[config.mk]
export PLATFORM = asap7
export DESIGN_NAME = roic_frame_sequencer
export DESIGN_NICKNAME = d
export VERILOG_FILES = /design/src/rtl/roic_frame_sequencer.sv
export SDC_FILE = /design/constraint.sdc
export NUM_CORES = 1
export LEC_CHECK = 0
export ABC_CLOCK_PERIOD_IN_PS = 518
export BUFFER_PORTS_ARGS = -buffer_cell BUFx2_ASAP7_75t_R
export CORE_AREA = 1 1 15.8 16
export CORNER = WC
export DETAILED_ROUTE_END_ITERATION = 16
export DIE_AREA = 0 0 16.8 17
export GPL_ROUTABILITY_DRIVEN = 0
export HOLD_SLACK_MARGIN = 15.0
export PLACE_DENSITY = 0.48
export SLEW_MARGIN = 20
export SYNTH_ARGS = -nofsm -noshare
export SYNTH_HDL_FRONTEND = slang
export SYNTH_SLANG_ARGS = --single-unit
[constraint.sdc]
# times in ps, capacitances in fF
create_clock -name clk -period 518 [get_ports clk]
set_clock_uncertainty 15 [all_clocks]
set_input_delay 51.8 -clock clk [delete_from_list [all_inputs] [get_ports clk]]
set_output_delay 51.8 -clock clk [all_outputs]
set_load 1 [all_outputs]
[src/rtl/roic_frame_sequencer.sv]
`default_nettype none
// ============================================================================
// Module      : roic_frame_sequencer
// Description : Frame timing FSM for the ROIC (fsync, setup, integration,
//               scan wait, blanking). Optional macro SCAN_TIMEOUT_EN adds a
//               WAIT_SCAN watchdog with a sticky timeout_err output.
// Revision    : 1.0 - initial release
// ============================================================================
module roic_frame_sequencer #(
  parameter int INTG_W       = 16,
  parameter int SCAN_TIMEOUT = 1024
) (
  input  logic              clk,
  input  logic              master_rst,
  input  logic              start,
  input  logic              run,
  input  logic [INTG_W-1:0] cfg_intg_len,
  input  logic [INTG_W-1:0] cfg_blank_len,
  input  logic              scan_done,
  output logic              fsync,
  output logic              intg,
  output logic              busy,
  output logic [15:0]       frame_cnt,
  output logic [2:0]        state
`ifdef SCAN_TIMEOUT_EN
  ,
  output logic              timeout_err
`endif
);

  typedef enum logic [2:0] {
    S_IDLE      = 3'd0,
    S_FSYNC     = 3'd1,
    S_SETUP     = 3'd2,
    S_INTG      = 3'd3,
    S_WAIT_SCAN = 3'd4,
    S_BLANK     = 3'd5
  } state_t;

  state_t              r_state;
  logic                r_fsync;
  logic                r_intg;
  logic                r_busy;
  logic [15:0]         r_frame_cnt;
  logic [INTG_W-1:0]   r_intg_len;
  logic [INTG_W-1:0]   r_blank_len;
  logic [INTG_W-1:0]   r_cnt;

  logic                w_timeout;
  logic                w_scan_exit;
  logic                w_frame_end;
  logic [INTG_W-1:0]   w_intg_load;

`ifdef SCAN_TIMEOUT_EN
  localparam int c_TO_W = (SCAN_TIMEOUT > 1) ? $clog2(SCAN_TIMEOUT) : 1;
  logic [c_TO_W-1:0]   r_to_cnt;
  logic                r_timeout_err;

  assign w_timeout   = (r_state == S_WAIT_SCAN) && !scan_done &&
                       (r_to_cnt == c_TO_W'(SCAN_TIMEOUT - 1));
  assign timeout_err = r_timeout_err;
`else
  assign w_timeout   = 1'b0;
`endif

  // A zero integration length still yields one integration cycle.
  assign w_intg_load = (r_intg_len == '0) ? '0 : (r_intg_len - INTG_W'(1));
  assign w_scan_exit = (r_state == S_WAIT_SCAN) && (scan_done || w_timeout);
  assign w_frame_end = (w_scan_exit && (r_blank_len == '0)) ||
                       ((r_state == S_BLANK) && (r_cnt == '0));

  always_ff @(posedge clk or posedge master_rst) begin
    if (master_rst) begin
      r_state       <= S_IDLE;
      r_fsync       <= 1'b0;
      r_intg        <= 1'b0;
      r_busy        <= 1'b0;
      r_frame_cnt   <= 16'd0;
      r_intg_len    <= '0;
      r_blank_len   <= '0;
      r_cnt         <= '0;
`ifdef SCAN_TIMEOUT_EN
      r_to_cnt      <= '0;
      r_timeout_err <= 1'b0;
`endif
    end else begin
      case (r_state)
        S_IDLE: begin
          if (start || run) begin
            r_state     <= S_FSYNC;
            r_fsync     <= 1'b1;
            r_busy      <= 1'b1;
            r_intg_len  <= cfg_intg_len;
            r_blank_len <= cfg_blank_len;
`ifdef SCAN_TIMEOUT_EN
            if (start) r_timeout_err <= 1'b0;
`endif
          end
        end
        S_FSYNC: begin
          r_state <= S_SETUP;
          r_fsync <= 1'b0;
        end
        S_SETUP: begin
          r_state <= S_INTG;
          r_intg  <= 1'b1;
          r_cnt   <= w_intg_load;
        end
        S_INTG: begin
          if (r_cnt == '0) begin
            r_state <= S_WAIT_SCAN;
            r_intg  <= 1'b0;
`ifdef SCAN_TIMEOUT_EN
            r_to_cnt <= '0;
`endif
          end else begin
            r_cnt <= r_cnt - INTG_W'(1);
          end
        end
        S_WAIT_SCAN: begin
          if (scan_done) r_frame_cnt <= r_frame_cnt + 16'd1;
`ifdef SCAN_TIMEOUT_EN
          else r_to_cnt <= r_to_cnt + c_TO_W'(1);
          if (w_timeout) r_timeout_err <= 1'b1;
`endif
          if (w_scan_exit && (r_blank_len != '0)) begin
            r_state <= S_BLANK;
            r_cnt   <= r_blank_len - INTG_W'(1);
          end
        end
        S_BLANK: begin
          if (r_cnt != '0) r_cnt <= r_cnt - INTG_W'(1);
        end
        default: r_state <= S_IDLE;
      endcase

      // End-of-frame decision shared by WAIT_SCAN (no blanking) and BLANK.
      if (w_frame_end) begin
        if (run) begin
          r_state     <= S_FSYNC;
          r_fsync     <= 1'b1;
          r_intg_len  <= cfg_intg_len;
          r_blank_len <= cfg_blank_len;
        end else begin
          r_state <= S_IDLE;
          r_busy  <= 1'b0;
        end
      end
    end
  end

  assign fsync     = r_fsync;
  assign intg      = r_intg;
  assign busy      = r_busy;
  assign frame_cnt = r_frame_cnt;
  assign state     = r_state;

endmodule
`default_nettype wire

After elaboration in Yosys (flattened, before gate mapping)
Cells that the tools add are included.
W data, S select, Z words.
- register bits after elaboration: 70
- input port bits: 37
- output and inout bits: 22
- word-level logic and storage cells: 72
- add/sub/neg operators: 4
- equal/unequal tests: 13
- multiplexer cells: 29
- reduce and logical (&&, ||, !) cells: 18
- operator list (operator ; number):
    $mux W16 ; 12
    $pmux W16 S4 ; 1
    $logic_not A16 Y1 ; 3
    $sub A16 B1 Y16 const B ; 3
    $reduce_bool A16 Y1 ; 2
    $pmux W3 S6 ; 1
    $add A16 B1 Y16 const B ; 1
    $mux W3 ; 4
    $mux W1 ; 9
    $reduce_and A4 Y1 ; 2
    $eq A3 B2 Y1 const B ; 2
    $eq A3 B3 Y1 const B ; 2
    $ne A2 B2 Y1 const B ; 3
    $ne A3 B3 Y1 const B ; 2
    $logic_and A1 B1 Y1 ; 4
    $ne A2 B1 Y1 const B ; 2
    $pmux W1 S2 ; 2
    $reduce_and A2 Y1 ; 2
    $reduce_bool A4 Y1 ; 1
    $eq A3 B1 Y1 const B ; 1
    $logic_not A3 Y1 ; 1
    $ne A3 B2 Y1 const B ; 1
    $logic_or A1 B1 Y1 ; 2
    $reduce_bool A2 Y1 ; 1

Depth between registers and ports, before layout
Gate-level depths: netlist of run 1.
- depth in word-level cells: 6
- depth in mapped cells: 9
- gate-level depth less buffers: 6

Worst setup path before layout of run 1
Ideal clock, no wire load.
- kind: reg2reg
- start: register r_state[1], in the netlist state[1]
- end: register r_frame_cnt[15], in the netlist frame_cnt[15]
- setup time: 37.3 ps
- data arrival time: 465.4 ps
- required time: 465.7 ps
- path slack: 0.3 ps
- stages on the path, launching flop included: 9
- buffers on the path: 2
- period minus slack after synthesis: 517.7 ps
- path through: DFFASRHQNx1 -> BUFx6f -> NAND2x2 -> OR4x1 -> OR4x1 -> BUFx3 -> OR3x1 -> OR4x1 -> XNOR2x1
- longest elaborated chain between the ends: 2
- RTL lines (item ; RTL line ; source):
    start: declaration ; 40 ; state_t r_state;
    start signal: assignment ; 74 ; r_state <= S_IDLE;
    start signal: assignment ; 90 ; r_state <= S_FSYNC;
    start signal: assignment ; 101 ; r_state <= S_SETUP;
    $eq A3 B3 Y1 ; 87 ; case (r_state)
    $reduce_and A2 Y1 (no line) ; n/a ;
    end signal: assignment ; 121 ; if (scan_done) r_frame_cnt <= r_frame_cnt + 16'd1;
    end: declaration ; 44 ; logic [15:0] r_frame_cnt;
Every way passes these cells.
A chain may end at the register's enable or synchronous reset.

Final worst setup path of run 1
- start: register r_blank_len[1]
- end: register r_cnt[15]
- longest elaborated chain between the ends: 4
- elaborated cells between the ends (all ways): 7
- classes of those cells: add/sub: 1; eq/ne: 1; mux: 2; reduce/logical: 3
- RTL lines (item ; RTL line ; source):
    start: declaration ; 46 ; logic [INTG_W-1:0] r_blank_len;
    start signal: assignment ; 94 ; r_blank_len <= cfg_blank_len;
    start signal: assignment ; 143 ; r_blank_len <= cfg_blank_len;
    branches (longest 4 deep; another with $sub A16 B1 Y16) ; n/a ;
    end signal: assignment ; 117 ; r_cnt <= r_cnt - INTG_W'(1);
    end signal: assignment ; 128 ; r_cnt <= r_blank_len - INTG_W'(1);
    end signal: assignment ; 132 ; if (r_cnt != '0) r_cnt <= r_cnt - INTG_W'(1);
    end: declaration ; 47 ; logic [INTG_W-1:0] r_cnt;
Parallel ways; which one is timed is not known. The select of a mux whose other input is x is not followed.

==> metrics.log, run 1 <==
[metrics] Post-Synthesis Cells: 480
[metrics] Cell Rows: 55
[metrics] number of register bits inferred by synthesis: 70
[metrics] commonest cells after routing, fill and taps aside: BUFx2_ASAP7_75t_R, DFFASRHQNx1_ASAP7_75t_R, TIEHIx1_ASAP7_75t_R
[metrics] category of the critical setup timing path: flop to flop
[metrics] Design Power: 0.2377 mW
[metrics] origin of the critical flop-to-flop path: r_blank_len[1]
[metrics] worst hold-check slack: 20.48 ps
[metrics] antenna cells: 0
[metrics] cell types occupying the most area after synthesis: DFFASRHQNx1_ASAP7_75t_R, AND3x1_ASAP7_75t_R, XNOR2x2_ASAP7_75t_R
[metrics] setup repair after global routing missed its margin: false
[metrics] buffers from clock root to sink, at most: 2
[metrics] per-cell routed wire length: 1.923 um
[metrics] Total Nets Final: 757
[metrics] initial standard-cell utilization of the core: 0.2952
[metrics] drt drc: 0
[metrics] CTS HTree Levels: 3
[metrics] final setup violation count: 0
[metrics] result of the run: complete, no violations
[metrics] Synth Area per Inst: 0.1346 um^2
[metrics] final number of hold-violating endpoints: 0
[metrics] commonest non-fill, non-tap cell in the layout: BUFx2_ASAP7_75t_R
[metrics] final worst path period share: 0.9814
[metrics] area overhead of the layout relative to synthesis: 31.43%
[metrics] capturing element type of the critical path: flop
[metrics] post-layout instance count excluding filler cells: 835
[metrics] Syn Std Cell Area: 64.62 um^2
[metrics] TritonCTS buffer count: 9
[metrics] filler cell count: 1,154
[metrics] hold path start: cfg_intg_len[1]
[metrics] Max Fanout on Critical Path: 18
[metrics] time the final worst path needs with I/O delays and setup: 508.4 ps
[metrics] Storage cell area: 26.54 um^2
[metrics] Worst-path clk slew: 38 ps
[metrics] final max-slew violation count: 0
[metrics] Total Routed Length: 1.606 mm
[metrics] I/O pins: 59
[metrics] number of maximum-capacitance violations: 0
[metrics] y dimension of the die: 17 um
[metrics] critical path, cell by cell: BUFx3 > AND3x1 > AND5x1 > OA21x2 > OR3x1 > BUFx6f > OR4x1 > NAND3x1
[metrics] normalized max-slew margin: 0.3585
[metrics] global-route wire length before repair: 2.511 mm
[metrics] combined global-route utilization of all metal layers: 0.06934
[metrics] final total negative setup slack: 0 ps
[metrics] Critical Path RT: 567 ps
[metrics] vias after detailed routing: 5,385
[metrics] global route total overflow: 0
[metrics] CTS sink cnt: 70
[metrics] most used flip-flop cell after synthesis: DFFASRHQNx1_ASAP7_75t_R
[metrics] number of detailed-routing iterations run before antenna repair: 4
[metrics] Skew-Pair Late Insertion Delay: 94 ps
[metrics] arrival time of the worst setup path: 557 ps
[metrics] cell with the biggest individual delay on the critical path: DFFASRHQNx1_ASAP7_75t_R
[metrics] DIE AREA: 285.6 um^2
[metrics] area occupied by multi-input gates: 32.81 um^2
[metrics] maximum number of pins on one net before global-route repair: 43
[metrics] placeable core region: 218.9 um^2
[metrics] DP HPWL: 1.212 mm
[metrics] Peak Freq: 1967 MHz
[metrics] kind of path behind the tightest hold check: input port to flop
[metrics] number of buffers inserted by port buffering: 58
[metrics] sequential cell area fraction in the yosys report: 0.4106
[metrics] via-per-instance ratio: 6.449
[metrics] total power divided by cell area: 2798 mW/mm^2
[metrics] maximum cell stage delay along the critical path: 110 ps
[metrics] Leak: 955.9 nW
[metrics] Starting DRT DRC Count: 92
[metrics] distinct cell type count of the synthesized netlist: 36
[metrics] Worst Tran Pin Value: 205.3 ps
[metrics] startpoint type of the worst setup path: flop
[metrics] worst IR drop on VDD: 0.9789 mV
[metrics] worst setup path start: r_blank_len[1]
[metrics] Detail Route Antenna Nets: 0
[metrics] library cell with the largest summed area after synthesis: DFFASRHQNx1_ASAP7_75t_R
[metrics] TritonCTS clock tree: built
[metrics] total instance count after detailed placement: 728
[metrics] share of the synthesized area in the top cell type: 0.4106
[metrics] clock tree root driver cell: BUFx4_ASAP7_75t_R
[metrics] share of cells above drive strength 1: 0.4166
[metrics] vias in the first global route: 4,941
[metrics] Die Wd: 16.80 um
[metrics] Yosys warnings: 1
[metrics] Async SR Flop Fraction: 1.000
==> through the flow <==
stage / utilization / setup WS [ps] / instance area (um^2)
2_1_floorplan: - / 0.3466 / 67.64
3_5_place_dp: 0.3477 / 3.668 / 76.11
4_1_cts: 0.3798 / 2.238 / 83.14
5_1_grt: 0.3879 / 0.1381 / 84.93
6_report: 0.3879 / 9.631 / 84.93
3_3_place_gp: 0.3477 / 15.25 / 76.11
==> report_power, final <==
part	switching, mW	internal [mW]	total [mW]
logic	0.0169	0.0220	0.0397
clock network	0.0494	0.0404	0.0897
registers	0.00570	0.102	0.108
total	0.0720	0.165	0.238
==> critical path, delay by kind of cell, from the launching register on <==
family	cells	cell delay (ps)
buf+inv	2	82
compound gates	1	47
simple gates	5	219
flops	1	110
==> path summary, 6_finish.rpt <==
check                                 end  slack (ps)  depth (start not counted)
setup / recovery                r_cnt[15]          10                          8
hold / removal              r_intg_len[1]          20                          4
setup reg to reg                r_cnt[15]          10                          8
hold reg to reg             frame_cnt[15]          86                          2
max in group asynchronous  r_blank_len[2]         311                          5
min in group asynchronous    frame_cnt[9]          37                          4
==> registers in the layout, indices dropped and copies added (netlist names) <==
name,flops
busy,1
r_blank_len,16
frame_cnt,16
intg,1
fsync,1
r_intg_len,16
r_cnt,16
state,3
==> cells by family (layout without fill, tap and decap cells) <==
kind of cell,Yosys count,count (layout),share of synthesized area
simple gates,158,158,0.2277
other cells,1,70,0.0006769
compound gates,122,122,0.2026
xor+xnor,31,31,0.07739
buf+inv,98,274,0.08100
flops,70,70,0.4106
==> routing by layer <==
metal	track usage	share of wire	up-vias	wire length [um]
M1	-	-	2072	-
M2	0.1650	0.42	2995	676
M3	0.1346	0.48	261	767
M4	0.01416	0.061	57	98
M5	0.02595	0.039	0	63
M6	0	0	0	0
M7	0	0	-	0
==> cells in the mapped netlist, types with 7 or more instances <==
cell                      n
OR2x2_ASAP7_75t_R         8
NOR2x1_ASAP7_75t_R        7
OA21x2_ASAP7_75t_R       31
DFFASRHQNx1_ASAP7_75t_R  70
INVx1_ASAP7_75t_R        71
XNOR2x2_ASAP7_75t_R      29
AND4x1_ASAP7_75t_R       20
AND3x1_ASAP7_75t_R       56
OR4x1_ASAP7_75t_R         8
AO21x1_ASAP7_75t_R       53
OR3x1_ASAP7_75t_R        16
AO221x1_ASAP7_75t_R       7
AND2x2_ASAP7_75t_R       16
BUFx2_ASAP7_75t_R        24
NAND2x1_ASAP7_75t_R      16
==> repair_timing <==
item,in CTS,in global routing
setup buffers,0,9
endpoints found under the setup margin,1,16
resized for setup,1,5
hold buffers,69,13
pin swaps,0,1
endpoints found under the hold margin,76,13
==> area by class of cell <==
cell class / instances / share of cell area
tap: 110 / 0.03777
sequential: 70 / 0.3124
clock buffer: 11 / 0.01528
multi-input combinational: 311 / 0.3863
tie: 70 / 0.03605
timing repair buffer: 187 / 0.1670
clock inverter: 5 / 0.008069
inverter: 71 / 0.03708
(Power assumes the default switching activity.)
==> inputs of run 2 (changes only) <==
Settings changed: ABC_CLOCK_PERIOD_IN_PS 518 to 550, PLACE_DENSITY 0.48 to 0.46.
Clock period 518 ps to 550 ps, I/O delays scaled along.
==> run 2 against run 1 <==
  * Utilization fell by 1.5 points
  * Worst setup slack improved by 11 ps
  * Clock-buffer cell count did not move
  * Non-clock buffer count fell by 36
  * First-iteration DRC count rose by 93%
  * Critical path depth fell by 1
  * Sequential share of layout area rose by 1.2 points
  * Combinational power fell by 14%
  * Critical path type unchanged
  * Die area did not move
  * Total power fell by 9.7%
==> metrics.log, run 2 (synthesis gave the netlist of run 1 again) <==
[metrics] final worst path period share: 0.9623 (-0.01906)
[metrics] result of the run: complete, no violations
[metrics] final total negative setup slack: 0 ps (unchanged)
[metrics] Leak: 889.2 nW (-7.0%)
[metrics] switching part of the total power: 0.3059 (+0.003006)
[metrics] combinational cell fraction of total power: 0.160 (-0.007)
[metrics] vias in the first global route: 5,001 (+1.2%)
[metrics] placeable core region: 218.9 um^2 (unchanged)
[metrics] hold-fix buffer count after cts: 68 (-1.4%)
[metrics] arrival time of the worst setup path: 603 ps (+46 ps)
[metrics] total instance count after detailed placement: 715 (-1.8%)
[metrics] final std cell area, no fill: 81.68 um^2 (-3.8%)
[metrics] number of maximum-capacitance violations: 0 (unchanged)
[metrics] Total Routed Length: 1.604 mm (-0.12%)
[metrics] maximum number of pins on one net before global-route repair: 47 (+9.3%)
[metrics] CP Buf/Inv Count: 1 (-1)
[metrics] Starting DRT DRC Count: 178 (+93%)
[metrics] total power divided by cell area: 2627 mW/mm^2 (-6.1%)
[metrics] Skew-Pair Late Insertion Delay: 94 ps (about the same)
[metrics] number of buffers inserted by port buffering: 58 (unchanged)
[metrics] TritonCTS clock tree: built
[metrics] final max-slew violation count: 0 (unchanged)
[metrics] Cell Rows: 55 (unchanged)
[metrics] Storage cell area: 26.54 um^2 (unchanged)
[metrics] area occupied by multi-input gates: 32.81 um^2 (unchanged)
[metrics] commonest cells after routing, fill and taps aside: BUFx2_ASAP7_75t_R, INVx1_ASAP7_75t_R, DFFASRHQNx1_ASAP7_75t_R, TIEHIx1_ASAP7_75t_R, AND3x1_ASAP7_75t_R
[metrics] normalized max-slew margin: 0.3331 (-0.02538)
[metrics] setup repair after global routing missed its margin: false
[metrics] DP HPWL: 1.190 mm (-1.8%)
[metrics] DIE AREA: 285.6 um^2 (unchanged)
[metrics] CTS sink cnt: 70 (unchanged)
[metrics] CTS HTree Levels: 3 (unchanged)
[metrics] Design Power: 0.2146 mW (-9.7%)
[metrics] post-layout instance count excluding filler cells: 799 (-4.3%)
[metrics] clock tree root driver cell: BUFx4_ASAP7_75t_R
[metrics] worst setup path start: r_cnt[0]
[metrics] combined global-route utilization of all metal layers: 0.07060 (+0.001268)
[metrics] origin of the critical flop-to-flop path: r_cnt[0]
[metrics] Worst Tran Pin Value: 213.4 ps (+8.123 ps)
[metrics] sequential fraction of design power: 0.479 (+0.024)
[metrics] I/O pins: 59 (unchanged)
[metrics] startpoint type of the worst setup path: flop
[metrics] switching power of the nets: 0.06564 mW (-8.8%)
[metrics] Worst-path clk slew: 37 ps (about the same)
[metrics] via-per-instance ratio: 6.602 (+2.4%)
[metrics] power share of the clock group: 0.361 (-0.017)
[metrics] time the final worst path needs with I/O delays and setup: 529.3 ps (+20.92 ps)
[metrics] antenna cells: 0 (unchanged)
[metrics] final standard cell utilization of the core: 0.3731 (-0.01485)
[metrics] final setup violation count: 0 (unchanged)
[metrics] vias after detailed routing: 5,275 (-2.0%)
[metrics] y dimension of the die: 17 um (unchanged)
[metrics] Placement Setup Slack: 29.72 ps (+26.05 ps)
[metrics] gate family responsible for the most delay along the worst path: simple AND/OR/NAND/NOR gates
[metrics] worst hold-check slack: 19.20 ps (-1.280 ps)
[metrics] drt drc: 0 (unchanged)
[metrics] Critical Path RT: 623 ps (+57 ps)
[metrics] cts repair resizes: 0 (-1)
[metrics] final critical-path setup slack: 20.71 ps (+11.08 ps)
[metrics] global route total overflow: 0 (unchanged)
[metrics] Peak Freq: 1889 MHz (-4.0%)
[metrics] final number of hold-violating endpoints: 0 (unchanged)
[metrics] category of the critical setup timing path: flop to flop
[metrics] number of detailed-routing iterations run before antenna repair: 3 (-1)
[metrics] Die Wd: 16.80 um (unchanged)
[metrics] share of cells above drive strength 1: 0.3846 (-0.03194)
[metrics] cell-internal power: 0.1480 mW (-10%)
[metrics] maximum cell stage delay along the critical path: 124 ps (+13 ps)
[metrics] kind of path behind the tightest hold check: input port to async pin
[metrics] # Post-CTS Setup Buffers: 0 (unchanged)
[metrics] commonest non-fill, non-tap cell in the layout: BUFx2_ASAP7_75t_R
[metrics] worst IR drop on VDD: 0.8068 mV (-18%)
[metrics] Total Nets Final: 721 (-4.8%)
[metrics] initial standard-cell utilization of the core: 0.2952 (unchanged)
[metrics] Detail Route Antenna Nets: 0 (unchanged)
[metrics] area overhead of the layout relative to synthesis: 26.40%
[metrics] cell with the biggest individual delay on the critical path: DFFASRHQNx1_ASAP7_75t_R
[metrics] global-route wire length before repair: 2.554 mm (+1.7%)
[metrics] per-cell routed wire length: 2.008 um (+4.4%)
[metrics] critical path, cell by cell: AND4x1 > NAND2x1 > OA33x2 > OR3x1 > BUFx2 > AND3x1 > AO21x1
[metrics] TritonCTS buffer count: 9 (unchanged)
[metrics] area after detailed placement: 75.15 um^2 (-1.3%)
[metrics] capturing element type of the critical path: flop
[metrics] Max Fanout on Critical Path: 33 (+15)
[metrics] buffers from clock root to sink, at most: 2 (unchanged)
[metrics] filler cell count: 1,129 (-2.2%)
-- run 2: worst paths after layout --
kind | slack (ps) | end | cells past startpoint
setup / recovery | 21 | r_intg_len[0] | 7
hold / removal | 19 | frame_cnt[9] | 3
setup reg to reg | 21 | r_intg_len[0] | 7
max in group asynchronous | 336 | r_intg_len[12] | 4
hold reg to reg | 85 | frame_cnt[15] | 2
min in group clk | 24 | r_blank_len[5] | 4
-- run 2: layout make-up --
type	instances	area share
Multi-Input combinational cell	311	0.4016
Sequential cell	70	0.3249
Timing Repair Buffer	151	0.1391
Tap cell	110	0.03927
Inverter	71	0.03838
Tie cell	70	0.03749
Clock buffer	11	0.01428
Clock inverter	5	0.004998
-- run 2: tightest hold or removal path: stages --
cell and delay, ps:
BUFx2_ASAP7_75t_R 23, BUFx2_ASAP7_75t_R 29, INVx3_ASAP7_75t_R 79
-- run 2: routing by layer --
| metal | wire, um | global-route usage |
|---|---|---|
| M2 | 688 | 0.1662 |
| M3 | 773 | 0.1398 |
| M4 | 92 | 0.01760 |
| M5 | 50 | 0.02119 |
| M6 | 0 | 0 |
| M7 | 0 | 0 |
-- run 2: power groups by stage --
stage               Clock, mW  Sequential (mW)  Combinational (mW)
finish                 0.0774            0.103              0.0343
CTS                    0.0791            0.103              0.0344
global placement            0            0.105              0.0280
global route           0.0829            0.103              0.0364
floorplan                   0            0.104              0.0203
detailed placement          0            0.105              0.0280
==> inputs of run 3 (changes only) <==
Settings changed: CORE_AREA 1 1 15.8 16 to 1 1 20.1 12.7, DIE_AREA 0 0 16.8 17 to 0 0 21.1 13.7, PLACE_DENSITY 0.46 to 0.49.
==> run 3 against run 2 <==
  * Die area is 1.2% higher
  * Worst hold slack improved by 1.3 ps
  * Clock-buffer cell count rose by 1
  * Total power grew 3.1%
  * Worst setup slack lost 0.40 ps
  * Combinational power up 4%
==> metrics.log, run 3 (synthesis gave the netlist of run 1 again) <==
[metrics] Peak Freq: 1888 MHz (about the same)
[metrics] Critical Path RT: 601 ps (-22 ps)
[metrics] vias after detailed routing: 5,461 (+3.5%)
[metrics] TritonCTS clock tree: built
[metrics] post-layout instance count excluding filler cells: 791 (-1.0%)
[metrics] commonest non-fill, non-tap cell in the layout: BUFx2_ASAP7_75t_R
[metrics] final std cell area, no fill: 82.14 um^2 (+0.57%)
[metrics] clock tree root driver cell: BUFx4_ASAP7_75t_R
[metrics] final total negative setup slack: 0 ps (unchanged)
[metrics] Worst Tran Pin Value: 221.3 ps (+7.864 ps)
[metrics] number of buffers inserted by port buffering: 58 (unchanged)
[metrics] DIE AREA: 289.1 um^2 (+1.2%)
[metrics] per-cell routed wire length: 2.152 um (+7.2%)
[metrics] Detail Route Antenna Nets: 0 (unchanged)
[metrics] placeable core region: 221.3 um^2 (+1.1%)
[metrics] global route total overflow: 0 (unchanged)
[metrics] number of detailed-routing iterations run before antenna repair: 4 (+1)
[metrics] final number of hold-violating endpoints: 0 (unchanged)
[metrics] final max-slew violation count: 0 (unchanged)
[metrics] I/O pins: 59 (unchanged)
[metrics] CTS sink cnt: 70 (unchanged)
[metrics] Placement Setup Slack: 30.18 ps (+0.4569 ps)
[metrics] Design Power: 0.2211 mW (+3.1%)
[metrics] buffers from clock root to sink, at most: 2 (unchanged)
[metrics] arrival time of the worst setup path: 581 ps (-22 ps)
[metrics] share of cells above drive strength 1: 0.3986 (+0.01397)
[metrics] Starting DRT DRC Count: 228 (+28%)
[metrics] commonest cells after routing, fill and taps aside: BUFx2_ASAP7_75t_R, INVx1_ASAP7_75t_R, DFFASRHQNx1_ASAP7_75t_R, TIEHIx1_ASAP7_75t_R, AND3x1_ASAP7_75t_R
[metrics] capturing element type of the critical path: flop
[metrics] final worst path period share: 0.9631 (about the same)
[metrics] maximum number of pins on one net before global-route repair: 47 (unchanged)
[metrics] drt drc: 0 (unchanged)
[metrics] category of the critical setup timing path: flop to flop
[metrics] Total Nets Final: 737 (+2.2%)
[metrics] initial standard-cell utilization of the core: 0.2920 (-0.003189)
[metrics] Skew-Pair Late Insertion Delay: 96 ps (+2 ps)
[metrics] Cell Rows: 43 (-22%)
[metrics] setup repair after global routing missed its margin: false
[metrics] global-route wire length before repair: 2.656 mm (+4.0%)
[metrics] switching part of the total power: 0.3016 (-0.004253)
[metrics] combinational cell fraction of total power: 0.162 (+0.002)
[metrics] Worst-path clk slew: 37 ps (about the same)
[metrics] time the final worst path needs with I/O delays and setup: 529.7 ps (+0.3988 ps)
[metrics] final setup violation count: 0 (unchanged)
[metrics] via-per-instance ratio: 6.904 (+4.6%)
[metrics] CTS HTree Levels: 3 (unchanged)
[metrics] Leak: 903.2 nW (+1.6%)
[metrics] normalized max-slew margin: 0.3085 (-0.02458)
[metrics] total instance count after detailed placement: 695 (-2.8%)
[metrics] final critical-path setup slack: 20.31 ps (-0.3988 ps)
[metrics] Die Wd: 21.10 um (+26%)
[metrics] number of maximum-capacitance violations: 0 (unchanged)
[metrics] cell-internal power: 0.1535 mW (+3.7%)
[metrics] kind of path behind the tightest hold check: input port to async pin
[metrics] total power divided by cell area: 2692 mW/mm^2 (+2.5%)
[metrics] DP HPWL: 1.290 mm (+8.4%)
[metrics] worst hold-check slack: 20.49 ps (+1.289 ps)
[metrics] y dimension of the die: 13.70 um (-19%)
[metrics] combined global-route utilization of all metal layers: 0.07222 (+0.001617)
[metrics] Max Fanout on Critical Path: 12 (-64%)
[metrics] sequential fraction of design power: 0.465 (-0.014)
[metrics] startpoint type of the worst setup path: flop
[metrics] final standard cell utilization of the core: 0.3712 (-0.001923)
[metrics] antenna cells: 0 (unchanged)
[metrics] TritonCTS buffer count: 9 (unchanged)
[metrics] result of the run: complete, no violations
[metrics] vias in the first global route: 4,980 (-0.42%)
[metrics] area after detailed placement: 74.61 um^2 (-0.72%)
[metrics] area overhead of the layout relative to synthesis: 27.12%
[metrics] Total Routed Length: 1.702 mm (+6.1%)
[metrics] power share of the clock group: 0.373 (+0.012)
[metrics] worst IR drop on VDD: 1.113 mV (+38%)
[metrics] switching power of the nets: 0.06670 mW (+1.6%)
[run 3: changes by cell type in the layout (fill, tap and decap cells not counted), sizes merged]
cell and delta:
BUF +17, INV -1
[run 3: worst max-delay path: stages, from the launching register on]
cell and delay, ps:
DFFASRHQNx1_ASAP7_75t_R 112, BUFx6f_ASAP7_75t_R 46, OR5x1_ASAP7_75t_R 92, AOI22x1_ASAP7_75t_R 71, BUFx2_ASAP7_75t_R 56, XNOR2x2_ASAP7_75t_R 34, AO221x1_ASAP7_75t_R 39, OA21x2_ASAP7_75t_R 32
[run 3: layer usage]
| metal | global-route usage | vias to the layer above | wire length [um] |
|---|---|---|---|
| M7 | 0 | - | 0 |
| M6 | 0 | 0 | 0 |
| M5 | 0.01610 | 0 | 35 |
| M4 | 0.02936 | 44 | 168 |
| M3 | 0.1176 | 320 | 694 |
| M2 | 0.1936 | 3065 | 803 |
| M1 | - | 2032 | - |
[run 3: final cells by class]
cell class / count / area [um^2]
multi-input cells: 311 / 32.81
tie cells: 70 / 3.062
fillers: 1132 / 139.2
repair buffers: 167 / 12.39
clock buffers: 12 / 1.341
inverters: 71 / 3.135
well taps: 86 / 2.508
flip-flops and latches: 70 / 26.54
clock inverters: 4 / 0.3645
[run 3: final timing paths]
path / start / endpoint / slack (ps) / cells after the start
min in group clk: cfg_intg_len[5] / r_intg_len[5] / 23 / 4
setup / recovery: state[2] / r_cnt[7] / 20 / 7
setup reg to reg: state[2] / r_cnt[7] / 20 / 7
hold / removal: master_rst / frame_cnt[6] / 20 / 3
max in group asynchronous: master_rst / r_intg_len[2] / 338 / 4
hold reg to reg: frame_cnt[15] / frame_cnt[15] / 85 / 2
[run 3: power by group through the flow]
stage | Sequential [mW] | Combinational (mW) | Clock, mW
floorplan | 0.104 | 0.0203 | 0
global placement | 0.105 | 0.0284 | 0
detailed placement | 0.105 | 0.0284 | 0
CTS | 0.103 | 0.0347 | 0.0842
global route | 0.103 | 0.0381 | 0.0887
finish | 0.103 | 0.0358 | 0.0825
[run 3: repair_timing]
| item | 4_1_cts | 5_1_grt |
|---|---|---|
| hold buffers | 68 | 12 |
| hold endpoints to repair | 80 | 12 |
| setup buffers | 0 | 0 |
| gates resized for setup | 0 | 0 |
